Note: the PDK is modified. The flow below ran on ASAP7 with modified .lib files, in which the cells' delays, pin capacitances and power were randomly rescaled. The results are therefore not those of the original ASAP7. The other PDK files (.lef, .gds, wire RC) are unchanged.

## src/rtl/cmm_matrix_loader.sv

```systemverilog
// Assembles a streamed R matrix, SH matrix and scalar d into one parallel frame
// for the complex matrix multiplier, with tlast framing checks and error counting.
module cmm_matrix_loader #(
  parameter int WIDTH = 32,
  parameter int SIZE  = 4
) (
  input  logic                          clk,
  input  logic                          reset,
  input  logic [WIDTH-1:0]              s_axis_tdata,
  input  logic                          s_axis_tvalid,
  input  logic                          s_axis_tlast,
  output logic                          s_axis_tready,
  input  logic [WIDTH-1:0]              s_axis_d_tdata,
  output logic [WIDTH*SIZE*SIZE-1:0]    m_axis_r_tdata,
  output logic [WIDTH*SIZE*SIZE-1:0]    m_axis_sh_tdata,
  output logic [WIDTH-1:0]              m_axis_d_tdata,
  output logic                          m_axis_tvalid,
  input  logic                          m_axis_tready,
  output logic                          frame_err,
  output logic [7:0]                    err_count
);

  localparam int N  = SIZE * SIZE;
  localparam int CW = (N > 1) ? $clog2(N) : 1;
  localparam logic [CW-1:0] LAST_IDX = CW'(N - 1);

  typedef enum logic [1:0] {LOAD_R, LOAD_SH, HOLD, DRAIN} state_t;

  state_t        state, state_nxt;
  logic [CW-1:0] cnt, cnt_nxt;
  logic          accept;
  logic          err_evt;
  logic          wr_r;
  logic          wr_sh;
  logic          cap_d;

  function automatic logic [7:0] sat_inc(input logic [7:0] v);
    return (v == 8'hFF) ? v : v + 8'd1;
  endfunction

  assign s_axis_tready = (state != HOLD);
  assign m_axis_tvalid = (state == HOLD);
  assign accept        = s_axis_tvalid && s_axis_tready;

  always_ff @(posedge clk) begin
    if (reset) begin
      state <= LOAD_R;
      cnt   <= '0;
    end else begin
      state <= state_nxt;
      cnt   <= cnt_nxt;
    end
  end

  always_comb begin
    state_nxt = state;
    cnt_nxt   = cnt;
    err_evt   = 1'b0;
    wr_r      = 1'b0;
    wr_sh     = 1'b0;
    cap_d     = 1'b0;
    case (state)
      LOAD_R: begin
        if (accept) begin
          wr_r  = 1'b1;
          cap_d = (cnt == '0);
          // Any tlast inside the R half is early: the frame ends in SH.
          if (s_axis_tlast) begin
            err_evt = 1'b1;
            cnt_nxt = '0;
          end else if (cnt == LAST_IDX) begin
            state_nxt = LOAD_SH;
            cnt_nxt   = '0;
          end else begin
            cnt_nxt = cnt + 1'b1;
          end
        end
      end
      LOAD_SH: begin
        if (accept) begin
          wr_sh = 1'b1;
          if (cnt == LAST_IDX) begin
            cnt_nxt = '0;
            if (s_axis_tlast) begin
              state_nxt = HOLD;
            end else begin
              err_evt   = 1'b1;
              state_nxt = DRAIN;
            end
          end else if (s_axis_tlast) begin
            err_evt   = 1'b1;
            state_nxt = LOAD_R;
            cnt_nxt   = '0;
          end else begin
            cnt_nxt = cnt + 1'b1;
          end
        end
      end
      HOLD: begin
        if (m_axis_tready) begin
          state_nxt = LOAD_R;
          cnt_nxt   = '0;
        end
      end
      DRAIN: begin
        if (accept && s_axis_tlast) begin
          state_nxt = LOAD_R;
          cnt_nxt   = '0;
        end
      end
      default: begin
        state_nxt = LOAD_R;
        cnt_nxt   = '0;
      end
    endcase
  end

  // Frame buffers double as the output ports; they hold until overwritten.
  always_ff @(posedge clk) begin
    if (reset) begin
      m_axis_r_tdata  <= '0;
      m_axis_sh_tdata <= '0;
      m_axis_d_tdata  <= '0;
    end else begin
      if (wr_r)
        m_axis_r_tdata[WIDTH*int'(cnt) +: WIDTH] <= s_axis_tdata;
      if (wr_sh)
        m_axis_sh_tdata[WIDTH*int'(cnt) +: WIDTH] <= s_axis_tdata;
      if (cap_d)
        m_axis_d_tdata <= s_axis_d_tdata;
    end
  end

  always_ff @(posedge clk) begin
    if (reset) begin
      frame_err <= 1'b0;
      err_count <= 8'd0;
    end else begin
      frame_err <= err_evt;
      if (err_evt)
        err_count <= sat_inc(err_count);
    end
  end

endmodule

```

## config.mk

```make
export PLATFORM = asap7
export DESIGN_NAME = cmm_matrix_loader
export DESIGN_NICKNAME = d
export VERILOG_FILES = /design/src/rtl/cmm_matrix_loader.sv
export SDC_FILE = /design/constraint.sdc
export NUM_CORES = 2
export LEC_CHECK = 0
export BUFFER_PORTS_ARGS = -buffer_cell BUFx2_ASAP7_75t_R
export CORE_MARGIN = 1.5
export CORE_UTILIZATION = 55
export CORNER = WC
export CTS_BUF_LIST = BUFx8_ASAP7_75t_R
export DETAILED_ROUTE_END_ITERATION = 8
export GPL_TIMING_DRIVEN = 0
export HOLD_SLACK_MARGIN = 5.0
export PLACE_DENSITY = 0.78
export SLEW_MARGIN = 40
export SYNTH_ARGS = -nofsm -noshare
export SYNTH_HDL_FRONTEND = slang
export SYNTH_SLANG_ARGS = --single-unit
export WC_NLDM_LIB_FILES = /design/modified/asap7sc7p5t_AO_RVT_SS_nldm_211120.lib /design/modified/asap7sc7p5t_INVBUF_RVT_SS_nldm_220122.lib /design/modified/asap7sc7p5t_OA_RVT_SS_nldm_211120.lib /design/modified/asap7sc7p5t_SIMPLE_RVT_SS_nldm_211120.lib /design/modified/asap7sc7p5t_SEQ_RVT_SS_nldm_220123.lib
```

## constraint.sdc

```tcl
# times in ps, capacitances in fF
create_clock -name clk -period 550 [get_ports clk]
set_input_delay 27.5 -clock clk [delete_from_list [all_inputs] [get_ports clk]]
set_output_delay 27.5 -clock clk [all_outputs]
set_load 3 [all_outputs]
```

## asap7_excerpts/config.mk

```make
# Excerpt of asap7/config.mk
# A value set with ?= is a default, which the design's own settings replace.
export DONT_USE_CELLS          = *x1p*_ASAP7* *xp*_ASAP7*
export DONT_USE_CELLS          += SDF* ICG*
export PLACE_DENSITY ?= 0.60
export MIN_ROUTING_LAYER       ?= M2
export MIN_CLK_ROUTING_LAYER   ?= M4
export MAX_ROUTING_LAYER       ?= M7
```

## asap7_excerpts/tech.lef

```lef
# Excerpt of asap7/lef/asap7_tech_1x_201209.lef
LAYER M2
  TYPE ROUTING ;
  DIRECTION HORIZONTAL ;
  WIDTH 0.018 ;
  PITCH 0.045 0.036 ;
END M2
LAYER M3
  TYPE ROUTING ;
  DIRECTION VERTICAL ;
  PITCH 0.036 ;
  WIDTH 0.018 ;
END M3
LAYER M4
  TYPE ROUTING ;
  DIRECTION HORIZONTAL ;
  PITCH 0.048 ;
  WIDTH 0.024 ;
END M4
LAYER M5
  TYPE ROUTING ;
  DIRECTION VERTICAL ;
  PITCH 0.048 ;
  WIDTH 0.024 ;
END M5
LAYER M6
  TYPE ROUTING ;
  DIRECTION HORIZONTAL ;
  PITCH 0.064 ;
  WIDTH 0.032 ;
END M6
LAYER M7
  TYPE ROUTING ;
  DIRECTION VERTICAL ;
  PITCH 0.064 ;
  WIDTH 0.032 ;
  TYPE ROUTING ;
  DIRECTION VERTICAL ;
END M7
# Excerpt of asap7/lef/asap7sc7p5t_28_R_1x_220121a.lef
SITE asap7sc7p5t
  CLASS CORE ;
  SIZE 0.054 BY 0.270 ;
END asap7sc7p5t
```

## asap7_excerpts/setRC.tcl

```tcl
# Excerpt of asap7/setRC.tcl
# kohm/um and fF/um, for estimates until the routed wires are extracted.
set_layer_rc -layer M2 -resistance 4.62311E-02 -capacitance 1.84542E-01
set_layer_rc -layer M3 -resistance 3.63251E-02 -capacitance 1.53955E-01
set_layer_rc -layer M4 -resistance 2.03083E-02 -capacitance 1.89434E-01
set_layer_rc -layer M5 -resistance 1.93005E-02 -capacitance 1.71593E-01
set_layer_rc -layer M6 -resistance 1.18619E-02 -capacitance 1.76146E-01
set_layer_rc -layer M7 -resistance 1.25311E-02 -capacitance 1.47030E-01
set_wire_rc -signal -resistance 3.23151E-02 -capacitance 1.73323E-01
set_wire_rc -clock -resistance 5.13971E-02 -capacitance 1.44549E-01
```

## asap7_excerpts/modified/cells.lib

```liberty
/* modified .lib: these are not the original PDK's values */
/* An excerpt, not the whole library; the values are the modified ones that the flow read. Cells:
   for some kinds of gate, the type with the most total area after synthesis. Some cells of the
   worst setup path after layout are included. Some of that path's arcs have their delay table, with
   only the index points near the path's slews and loads. The other tables are samples, cut to their
   first index points. Units and nominal conditions, the same in each file, are given once.
   Everything else is left out. */
/* /design/modified/asap7sc7p5t_AO_RVT_SS_nldm_211120.lib (modified) */
library (asap7sc7p5t_AO_RVT_SS_nldm_211120) {
  delay_model : table_lookup;
  capacitive_load_unit (1,ff);
  leakage_power_unit : "1pW";
  time_unit : "1ps";
  voltage_unit : "1V";
  nom_voltage : 0.63;
  lu_table_template (delay_template_7x7_x1) {
    variable_1 : input_net_transition;
    variable_2 : total_output_net_capacitance;
  }
  cell (AO21x1_ASAP7_75t_R) {
    area : 0.08748;
    leakage_power () {
      value : 1308.37;
    }
    pin (Y) {
      direction : output;
      function : "(A1 * A2) + (B)";
      timing () {
        related_pin : "A1";
        timing_sense : positive_unate;
        timing_type : combinational;
        cell_rise (delay_template_7x7_x1) {
          index_1 ("5, 10, 20");
          index_2 ("0.72, 1.44, 2.88");
          values ( \
            "16.4354, 19.9327, 26.3762", \
            "17.2764, 20.7758, 27.2183", \
            "18.9031, 22.3797, 28.8243" \
          );
        }
      }
    }
    pin (A1) {
      direction : input;
      capacitance : 0.550521;
      rise_capacitance : 0.550521;
      fall_capacitance : 0.542554;
    }
    pin (A2) {
      direction : input;
      capacitance : 0.56523;
      rise_capacitance : 0.564975;
      fall_capacitance : 0.56523;
    }
    pin (B) {
      direction : input;
      capacitance : 0.566181;
      rise_capacitance : 0.562115;
      fall_capacitance : 0.566181;
    }
  }
}
/* /design/modified/asap7sc7p5t_INVBUF_RVT_SS_nldm_220122.lib (modified) */
library (asap7sc7p5t_INVBUF_RVT_SS_nldm_211120) {
  lu_table_template (delay_template_7x7_x1) {
    variable_1 : input_net_transition;
    variable_2 : total_output_net_capacitance;
  }
  power_lut_template (power_template_7x7_x1) {
    variable_1 : input_transition_time;
    variable_2 : total_output_net_capacitance;
  }
  cell (BUFx2_ASAP7_75t_R) {
    area : 0.0729;
    leakage_power () {
      value : 1282.41;
    }
    pin (Y) {
      direction : output;
      function : "A";
      timing () {
        related_pin : "A";
        timing_sense : positive_unate;
        timing_type : combinational;
        cell_rise (delay_template_7x7_x1) {
          index_1 ("5, 10, 20, 40, 80, 160");
          index_2 ("1.44, 2.88, 5.76, 11.52, 23.04");
          values ( \
            "13.668, 16.6347, 22.0446, 32.5065, 53.2091", \
            "14.7304, 17.7103, 23.0646, 33.5723, 54.2298", \
            "16.7423, 19.6954, 25.1103, 35.5768, 56.2974", \
            "20.5531, 23.5177, 28.9377, 39.3571, 60.083", \
            "26.2604, 29.3084, 34.7994, 45.2924, 65.9501", \
            "34.1212, 37.3558, 42.8886, 53.4447, 74.0981" \
          );
        }
      }
      internal_power () {
        related_pin : "A";
        rise_power (power_template_7x7_x1) {
          index_1 ("5, 10, 20");
          index_2 ("1.44, 2.88");
          values ( \
            "0.105439, 0.110242", \
            "0.103982, 0.108623", \
            "0.100775, 0.104708" \
          );
        }
      }
    }
    pin (A) {
      direction : input;
      capacitance : 0.481175;
      rise_capacitance : 0.481175;
      fall_capacitance : 0.481056;
    }
  }
  cell (INVx1_ASAP7_75t_R) {
    area : 0.04374;
    leakage_power () {
      value : 516.225;
    }
    pin (Y) {
      direction : output;
      function : "!A";
      timing () {
        related_pin : "A";
        timing_sense : negative_unate;
        timing_type : combinational;
        cell_rise (delay_template_7x7_x1) {
          index_1 ("5, 10, 20");
          index_2 ("0.72, 1.44");
          values ( \
            "5.7629, 8.48151", \
            "6.78919, 9.52656", \
            "8.8218, 11.6167" \
          );
        }
      }
    }
    pin (A) {
      direction : input;
      capacitance : 0.463013;
      rise_capacitance : 0.463013;
      fall_capacitance : 0.46249;
    }
  }
}
/* /design/modified/asap7sc7p5t_OA_RVT_SS_nldm_211120.lib (modified) */
library (asap7sc7p5t_OA_RVT_SS_nldm_211120) {
  lu_table_template (delay_template_7x7_x1) {
    variable_1 : input_net_transition;
    variable_2 : total_output_net_capacitance;
  }
  power_lut_template (power_template_7x7_x1) {
    variable_1 : input_transition_time;
    variable_2 : total_output_net_capacitance;
  }
  cell (OA211x2_ASAP7_75t_R) {
    area : 0.11664;
    leakage_power () {
      value : 1077.47;
    }
    pin (Y) {
      direction : output;
      function : "(A1 * B * C) + (A2 * B * C)";
      timing () {
        related_pin : "A2";
        timing_sense : positive_unate;
        timing_type : combinational;
        cell_rise (delay_template_7x7_x1) {
          index_1 ("20, 40");
          index_2 ("1.44, 2.88");
          values ( \
            "35.7253, 41.2935", \
            "41.1279, 46.6812" \
          );
        }
      }
      internal_power () {
        related_pin : "C";
        when : "(!A1 * A2 * B)";
        rise_power (power_template_7x7_x1) {
          index_1 ("5, 10, 20");
          index_2 ("1.44, 2.88, 5.76");
          values ( \
            "0.0980587, 0.100628, 0.104282", \
            "0.0975977, 0.100175, 0.103863", \
            "0.0967858, 0.0995676, 0.103204" \
          );
        }
      }
    }
    pin (A1) {
      direction : input;
      capacitance : 0.357489;
      rise_capacitance : 0.355543;
      fall_capacitance : 0.357489;
    }
    pin (A2) {
      direction : input;
      capacitance : 0.380308;
      rise_capacitance : 0.380308;
      fall_capacitance : 0.379953;
    }
    pin (B) {
      direction : input;
      capacitance : 0.288304;
      rise_capacitance : 0.288304;
      fall_capacitance : 0.284349;
    }
    pin (C) {
      direction : input;
      capacitance : 0.296373;
      rise_capacitance : 0.296373;
      fall_capacitance : 0.290933;
    }
  }
}
/* /design/modified/asap7sc7p5t_SIMPLE_RVT_SS_nldm_211120.lib (modified) */
library (asap7sc7p5t_SIMPLE_RVT_SS_nldm_211120) {
  lu_table_template (delay_template_7x7_x1) {
    variable_1 : input_net_transition;
    variable_2 : total_output_net_capacitance;
  }
  cell (AND2x2_ASAP7_75t_R) {
    area : 0.08748;
    leakage_power () {
      value : 1400.25;
    }
    pin (Y) {
      direction : output;
      function : "(A * B)";
      timing () {
        related_pin : "A";
        timing_sense : positive_unate;
        timing_type : combinational;
        cell_rise (delay_template_7x7_x1) {
          index_1 ("5, 10");
          index_2 ("1.44, 2.88, 5.76");
          values ( \
            "28.8982, 34.6926, 44.8984", \
            "30.3545, 36.146, 46.3589" \
          );
        }
      }
    }
    pin (A) {
      direction : input;
      capacitance : 0.380372;
      rise_capacitance : 0.380372;
      fall_capacitance : 0.371581;
    }
    pin (B) {
      direction : input;
      capacitance : 0.41683;
      rise_capacitance : 0.416405;
      fall_capacitance : 0.41683;
    }
  }
  cell (NAND2x1_ASAP7_75t_R) {
    area : 0.08748;
    leakage_power () {
      value : 1030.1;
    }
    pin (Y) {
      direction : output;
      function : "(!A) + (!B)";
      timing () {
        related_pin : "A";
        timing_sense : negative_unate;
        timing_type : combinational;
        cell_rise (delay_template_7x7_x1) {
          index_1 ("40, 80");
          index_2 ("5.76, 11.52");
          values ( \
            "56.7316, 91.4962", \
            "71.1463, 106.016" \
          );
        }
      }
    }
    pin (A) {
      direction : input;
      capacitance : 0.786164;
      rise_capacitance : 0.786164;
      fall_capacitance : 0.758557;
    }
    pin (B) {
      direction : input;
      capacitance : 0.785777;
      rise_capacitance : 0.785699;
      fall_capacitance : 0.785777;
    }
  }
  cell (NOR2x1_ASAP7_75t_R) {
    area : 0.08748;
    leakage_power () {
      value : 1136.13;
    }
    pin (Y) {
      direction : output;
      function : "(!A * !B)";
    }
    pin (A) {
      direction : input;
      capacitance : 0.996617;
      rise_capacitance : 0.967878;
      fall_capacitance : 0.996617;
    }
    pin (B) {
      direction : input;
      capacitance : 1.01299;
      rise_capacitance : 1.01299;
      fall_capacitance : 1.01117;
    }
  }
  cell (NOR2x2_ASAP7_75t_R) {
    area : 0.1458;
    pin (Y) {
      direction : output;
      function : "(!A * !B)";
      timing () {
        related_pin : "A";
        timing_sense : negative_unate;
        timing_type : combinational;
        cell_fall (delay_template_7x7_x1) {
          index_1 ("80, 160, 320");
          index_2 ("5.76, 11.52, 23.04");
          values ( \
            "44.1567, 58.9305, 83.9999", \
            "61.4626, 81.2374, 111.898", \
            "85.598, 112.777, 155.472" \
          );
        }
      }
    }
    pin (A) {
      direction : input;
      capacitance : 1.91874;
      rise_capacitance : 1.86405;
      fall_capacitance : 1.91874;
    }
    pin (B) {
      direction : input;
      capacitance : 2.04285;
      rise_capacitance : 2.04285;
      fall_capacitance : 2.04018;
    }
  }
  cell (OR2x2_ASAP7_75t_R) {
    area : 0.08748;
    leakage_power () {
      value : 1687.37;
    }
    pin (Y) {
      direction : output;
      function : "(A) + (B)";
      timing () {
        related_pin : "A";
        timing_sense : positive_unate;
        timing_type : combinational;
        cell_rise (delay_template_7x7_x1) {
          index_1 ("5, 10");
          index_2 ("1.44, 2.88");
          values ( \
            "19.3484, 23.2841", \
            "20.7451, 24.6771" \
          );
        }
      }
    }
    pin (A) {
      direction : input;
      capacitance : 0.548719;
      rise_capacitance : 0.538986;
      fall_capacitance : 0.548719;
    }
    pin (B) {
      direction : input;
      capacitance : 0.564712;
      rise_capacitance : 0.564712;
      fall_capacitance : 0.563545;
    }
  }
  cell (XNOR2x1_ASAP7_75t_R) {
    area : 0.17496;
    leakage_power () {
      value : 2260.07;
    }
    pin (Y) {
      direction : output;
      function : "(A * B) + (!A * !B)";
      timing () {
        related_pin : "A";
        timing_sense : positive_unate;
        timing_type : combinational;
        when : "B";
        cell_rise (delay_template_7x7_x1) {
          index_1 ("5, 10, 20");
          index_2 ("0.72, 1.44, 2.88");
          values ( \
            "26.0483, 29.1869, 34.3314", \
            "27.3724, 30.4382, 35.771", \
            "30.5409, 33.4936, 38.7014" \
          );
        }
      }
    }
    pin (A) {
      direction : input;
      capacitance : 1.42096;
      rise_capacitance : 1.40877;
      fall_capacitance : 1.42096;
    }
    pin (B) {
      direction : input;
      capacitance : 1.42996;
      rise_capacitance : 1.42408;
      fall_capacitance : 1.42996;
    }
  }
}
/* /design/modified/asap7sc7p5t_SEQ_RVT_SS_nldm_220123.lib (modified) */
library (asap7sc7p5t_SEQ_RVT_SS_nldm_220123) {
  lu_table_template (delay_template_7x7) {
    variable_1 : input_net_transition;
    variable_2 : total_output_net_capacitance;
  }
  power_lut_template (passive_power_template_7x1) {
    variable_1 : input_transition_time;
  }
  cell (DFFHQNx1_ASAP7_75t_R) {
    area : 0.2916;
    leakage_power () {
      value : 2455.63;
    }
    pin (QN) {
      direction : output;
      function : "IQN";
      timing () {
        related_pin : "CLK";
        timing_sense : non_unate;
        timing_type : rising_edge;
        cell_fall (delay_template_7x7) {
          index_1 ("5, 10, 20");
          index_2 ("2.88, 5.76");
          values ( \
            "70.4569, 85.3078", \
            "71.8779, 86.7329", \
            "74.6931, 89.5541" \
          );
        }
      }
    }
    pin (CLK) {
      direction : input;
      capacitance : 0.379642;
      rise_capacitance : 0.379582;
      fall_capacitance : 0.379642;
      internal_power () {
        when : "(!D * !QN)";
        fall_power (passive_power_template_7x1) {
          index_1 ("5, 10");
          values ( \
            "0.428737, 0.426739" \
          );
        }
      }
    }
    pin (D) {
      direction : input;
      capacitance : 0.446017;
      rise_capacitance : 0.446017;
      fall_capacitance : 0.440858;
    }
    ff (IQN,IQNN) {
      clocked_on : "CLK";
      next_state : "!D";
    }
  }
}
```

Results with the modified .lib:
* Use of the excerpt's cells after synthesis
** Cells by type
- DFFHQNx1 :: number 1071, area of all instances 312.304 um^2
- OA211x2 :: number 1017, area of all instances 118.623 um^2
- BUFx2 :: number 1451, area of all instances 105.778 um^2
- NAND2x1 :: number 863, area of all instances 75.495 um^2
- INVx1 :: number 1075, area of all instances 47.020 um^2
- AO21x1 :: number 120, area of all instances 10.498 um^2
- AND2x2 :: number 87, area of all instances 7.611 um^2
- OR2x2 :: number 77, area of all instances 6.736 um^2
- NOR2x1 :: number 23, area of all instances 2.012 um^2
- NOR2x2 :: number 2, area of all instances 0.292 um^2
- XNOR2x1 :: number 1, area of all instances 0.175 um^2
- types not in the excerpt (18) :: number 134, area of all instances 13.370 um^2
- total :: number 5921, area of all instances 699.913 um^2

* Slew, load and delay along the final worst setup path
Extracted parasitics: loads include the wires, and delays are computed at the effective capacitance, not at the whole load.
** Launch
- Path kind :: reg-to-reg
- Launch clock arrival :: 79.2 ps
** Arc by arc
- DFFHQNx1 :: pins CLK -> QN, edges rise -> fall, input wire delay 0.0 ps, slew at the input 11.8 ps, load capacitance 3.56 fF, arc delay 75.7 ps, output arrival 155.0 ps
- NAND2x1 :: pins A -> Y, edges fall -> rise, input wire delay 0.3 ps, slew at the input 48.9 ps, load capacitance 8.84 fF, arc delay 77.6 ps, output arrival 232.9 ps
- NOR2x2 :: pins A -> Y, edges rise -> fall, input wire delay 2.1 ps, slew at the input 134.5 ps, load capacitance 11.39 fF, arc delay 70.6 ps, output arrival 305.6 ps
- NAND2x1 :: pins B -> Y, edges fall -> rise, input wire delay 6.1 ps, slew at the input 86.9 ps, load capacitance 10.39 fF, arc delay 96.2 ps, output arrival 407.9 ps
- BUFx2 :: pins A -> Y, edges rise -> rise, input wire delay 3.8 ps, slew at the input 159.7 ps, load capacitance 7.63 fF, arc delay 44.6 ps, output arrival 456.3 ps
- OA211x2 :: pins A2 -> Y, edges rise -> rise, input wire delay 4.0 ps, slew at the input 39.4 ps, load capacitance 0.59 fF, arc delay 37.7 ps, output arrival 498.0 ps
- BUFx2 :: pins A -> Y, edges rise -> rise, input wire delay 0.0 ps, slew at the input 15.2 ps, load capacitance 0.53 fF, arc delay 13.9 ps, output arrival 511.9 ps
** At the end point
- Arrival :: 511.9 ps
- Data required time :: 613.9 ps
- Slack :: 101.9 ps

Results with the modified .lib:
==> impl_metrics.toml <==
[sta]
rsz0062_at_grt = "false"
relSlewSlack_pct = 50.00
fin_crit_sh_pct = 81.47
setup-violations-final = 0
worst_pin_slew_ps = 160.0
hold_viol = 0
finClkSkew_ps = 4.654
max_freq_mhz = 2232
finalSetupTns_ps = 0
period_needed_ps = 448.1
drv_slew = 0

[logic_synthesis]
syn_inst = 5921
ys_ff_latch = 1071
syn_area_per_cell_um2 = 0.1182
ys_warn_count = 1
synth_top_flop_cell = "DFFHQNx1"
synth_nets = 5990
yosysUniqueCellTypes = 29
synth_seq_area_share_pct = 44.62
yosys.area.top_type = "DFFHQNx1"
synthArstFlopShare_pct = 0
synth_area_leaders = "DFFHQNx1, OA211x2, BUFx2, NAND2x1, INVx1"
synthesis.area_um2 = 699.9
synth_top_area_share_pct = 44.62

[die]
die-width_um = 38.67
dieArea_um2 = 1496
die_h_um = 38.67
core_area_um2 = 1261
start_util_pct = 55.52
boundaryPins = 1136
rows = 131

[routing]
post-route-drc-count = 0
vias = 57810
ant_nets = 0
first_iter_violations = 1576
via_per_inst = 7.556
wl_per_cell_um = 3.310
drtPass1Iterations = 5
routed_wl_um = 25320

[grt]
overflow = 0
grt_pass1_wl_um = 33870
grt_pass1_vias = 48370
grt_max_degree = 17
grt.total_usage_pct = 19.43

[critical_path]
reg2reg_depth = 6
critical_path.startpoint_type = "register"
path_depth = 6
crit_buf_inv = 2
crit_type = "reg2reg"
crit_required_ps = 614
critPathSlowestCell = "NAND2x1"
crit_chain = "NAND2x1 > NOR2x2 > NAND2x1 > BUFx2 > OA211x2 > BUFx2"
crit_fanout = 10
arrival_ps = 512
crit_path_max_incr_delay_ps = 96
crit_path_end_kind = "register"
critical-path-top-delay-family = "simple AND/OR/NAND/NOR gates"

[pwr]
power_mw = 3.237
vdd_ir_drop_max_v = 0.002008
p_leak_nw = 10110
powerDensity_nw_per_um2 = 3907

[job]
drv_cap = 0

[layout]
syn_to_final_growth_pct = 18.39
num_antenna_cells = 0
drive_above_1_share_pct = 55.61
post-route-util_pct = 65.73
final_common_cell = "BUFx2"
num-nets-final = 7297
layout_common_cells = "BUFx2, INVx1, DFFHQNx1"

[clock_tree]
clk_pin_slew_ps = 12
clock-root-buffer = "BUFx8"
hold_buffers = 41
h-tree-depth = 4
post-cts-setup-buffers = 0
cts_tree = "built"
ctsResizeCount = 0
clk-insertion-delay-late_ps = 79
clock_path_buffers = 3
cts_buffers = 131
cts.sinks = 1071

[placed_design]
port-buffer-count = 1133
place_hpwl_um = 19590
gp_congestion = 0.6486

[status]
status = "finished, final reports clean"

[min_path]
whs_path_depth = 4
hold_path_class = "in2reg"
-- cell families (layout without fill, tap and decap cells) --
logic type	Yosys count	after routing	synth area share (%)
AO/OA/AOI/OAI	1170	1170	18.96
AND/OR/NAND/NOR	1114	1114	14.03
XOR/XNOR	2	2	0.04791
flip-flops	1071	1071	44.62
buffers and inverters	2564	3965	22.34
-- through the flow --
stage | setup WS, ps | area [µm²] | hold WS (ps) | instances
global placement | 122.4 | 792.1 | 55.05 | 7382
detailed placement | 120.6 | 792.1 | 54.77 | 7382
global route | 99.42 | 828.6 | 6.378 | 7650
floorplan | 227.0 | 699.9 | 42.63 | 5921
CTS | 122.1 | 828.6 | 5.687 | 7650
finish | 101.9 | 828.6 | 13.04 | 7650
-- cell usage after synthesis (18+ instances only) --
master    instances
AO21x1          120
OR2x2            77
OR4x1            18
BUFx3            36
INVx1          1075
BUFx2          1451
OR3x1            22
NAND2x1         863
DFFHQNx1       1071
NOR2x1           23
AND2x2           87
OA211x2        1017
OA21x2           25
-- layer usage --
metal / vias to the layer above / part of all wire (%) / routed length, µm / GRT usage, %
M2: 30650 / 32 / 7977 / 43.20
M1: 20190 / - / - / -
M3: 5802 / 45 / 11340 / 37.35
M5: 38 / 5.0 / 1268 / 5.520
M6: 8 / 0.14 / 35 / 0.05368
M7: - / 0.10 / 26 / 0.1745
M4: 1116 / 18 / 4676 / 9.384
-- registers in the layout (all words and copies together) (netlist names) --
| name | flops |
|---|---|
| m_axis_r_tdata | 512 |
| m_axis_sh_tdata | 512 |
| m_axis_d_tdata | 32 |
| cnt | 4 |
| err_count | 8 |
| frame_err | 1 |
| state | 2 |
-- worst min-delay path, stage by stage --
cell     delay (ps)
BUFx2            13
BUFx2            14
OA211x2          38
BUFx2            16
-- path summary, 6_finish.rpt --
path / from / endpoint / slack, ps
worst min register to register: err_count[7] / err_count[6] / 78
worst min-delay path: s_axis_d_tdata[18] / m_axis_d_tdata[18] / 13
worst max register to register: cnt[0] / m_axis_r_tdata[22] / 102
worst max-delay path: cnt[0] / m_axis_r_tdata[22] / 102
-- layout make-up --
type / count / area, µm²
fillers: 6621 / 432.0
clock buffers: 172 / 30.09
repair buffers: 1174 / 85.58
plain buffers: 1489 / 109.3
flip-flops and latches: 1071 / 312.3
multi-input cells: 2286 / 231.3
clock inverters: 55 / 3.470
well taps: 328 / 9.564
inverters: 1075 / 47.02
-- power by group --
group | switching (mW) | internal (mW) | leakage (nW)
clock network | 0.609 | 0.658 | 415
logic | 0.132 | 0.0579 | 7580
registers | 0.00477 | 1.77 | 2110
total | 0.746 | 2.48 | 10100
Note: power is estimated with default switching activity, not from simulation.
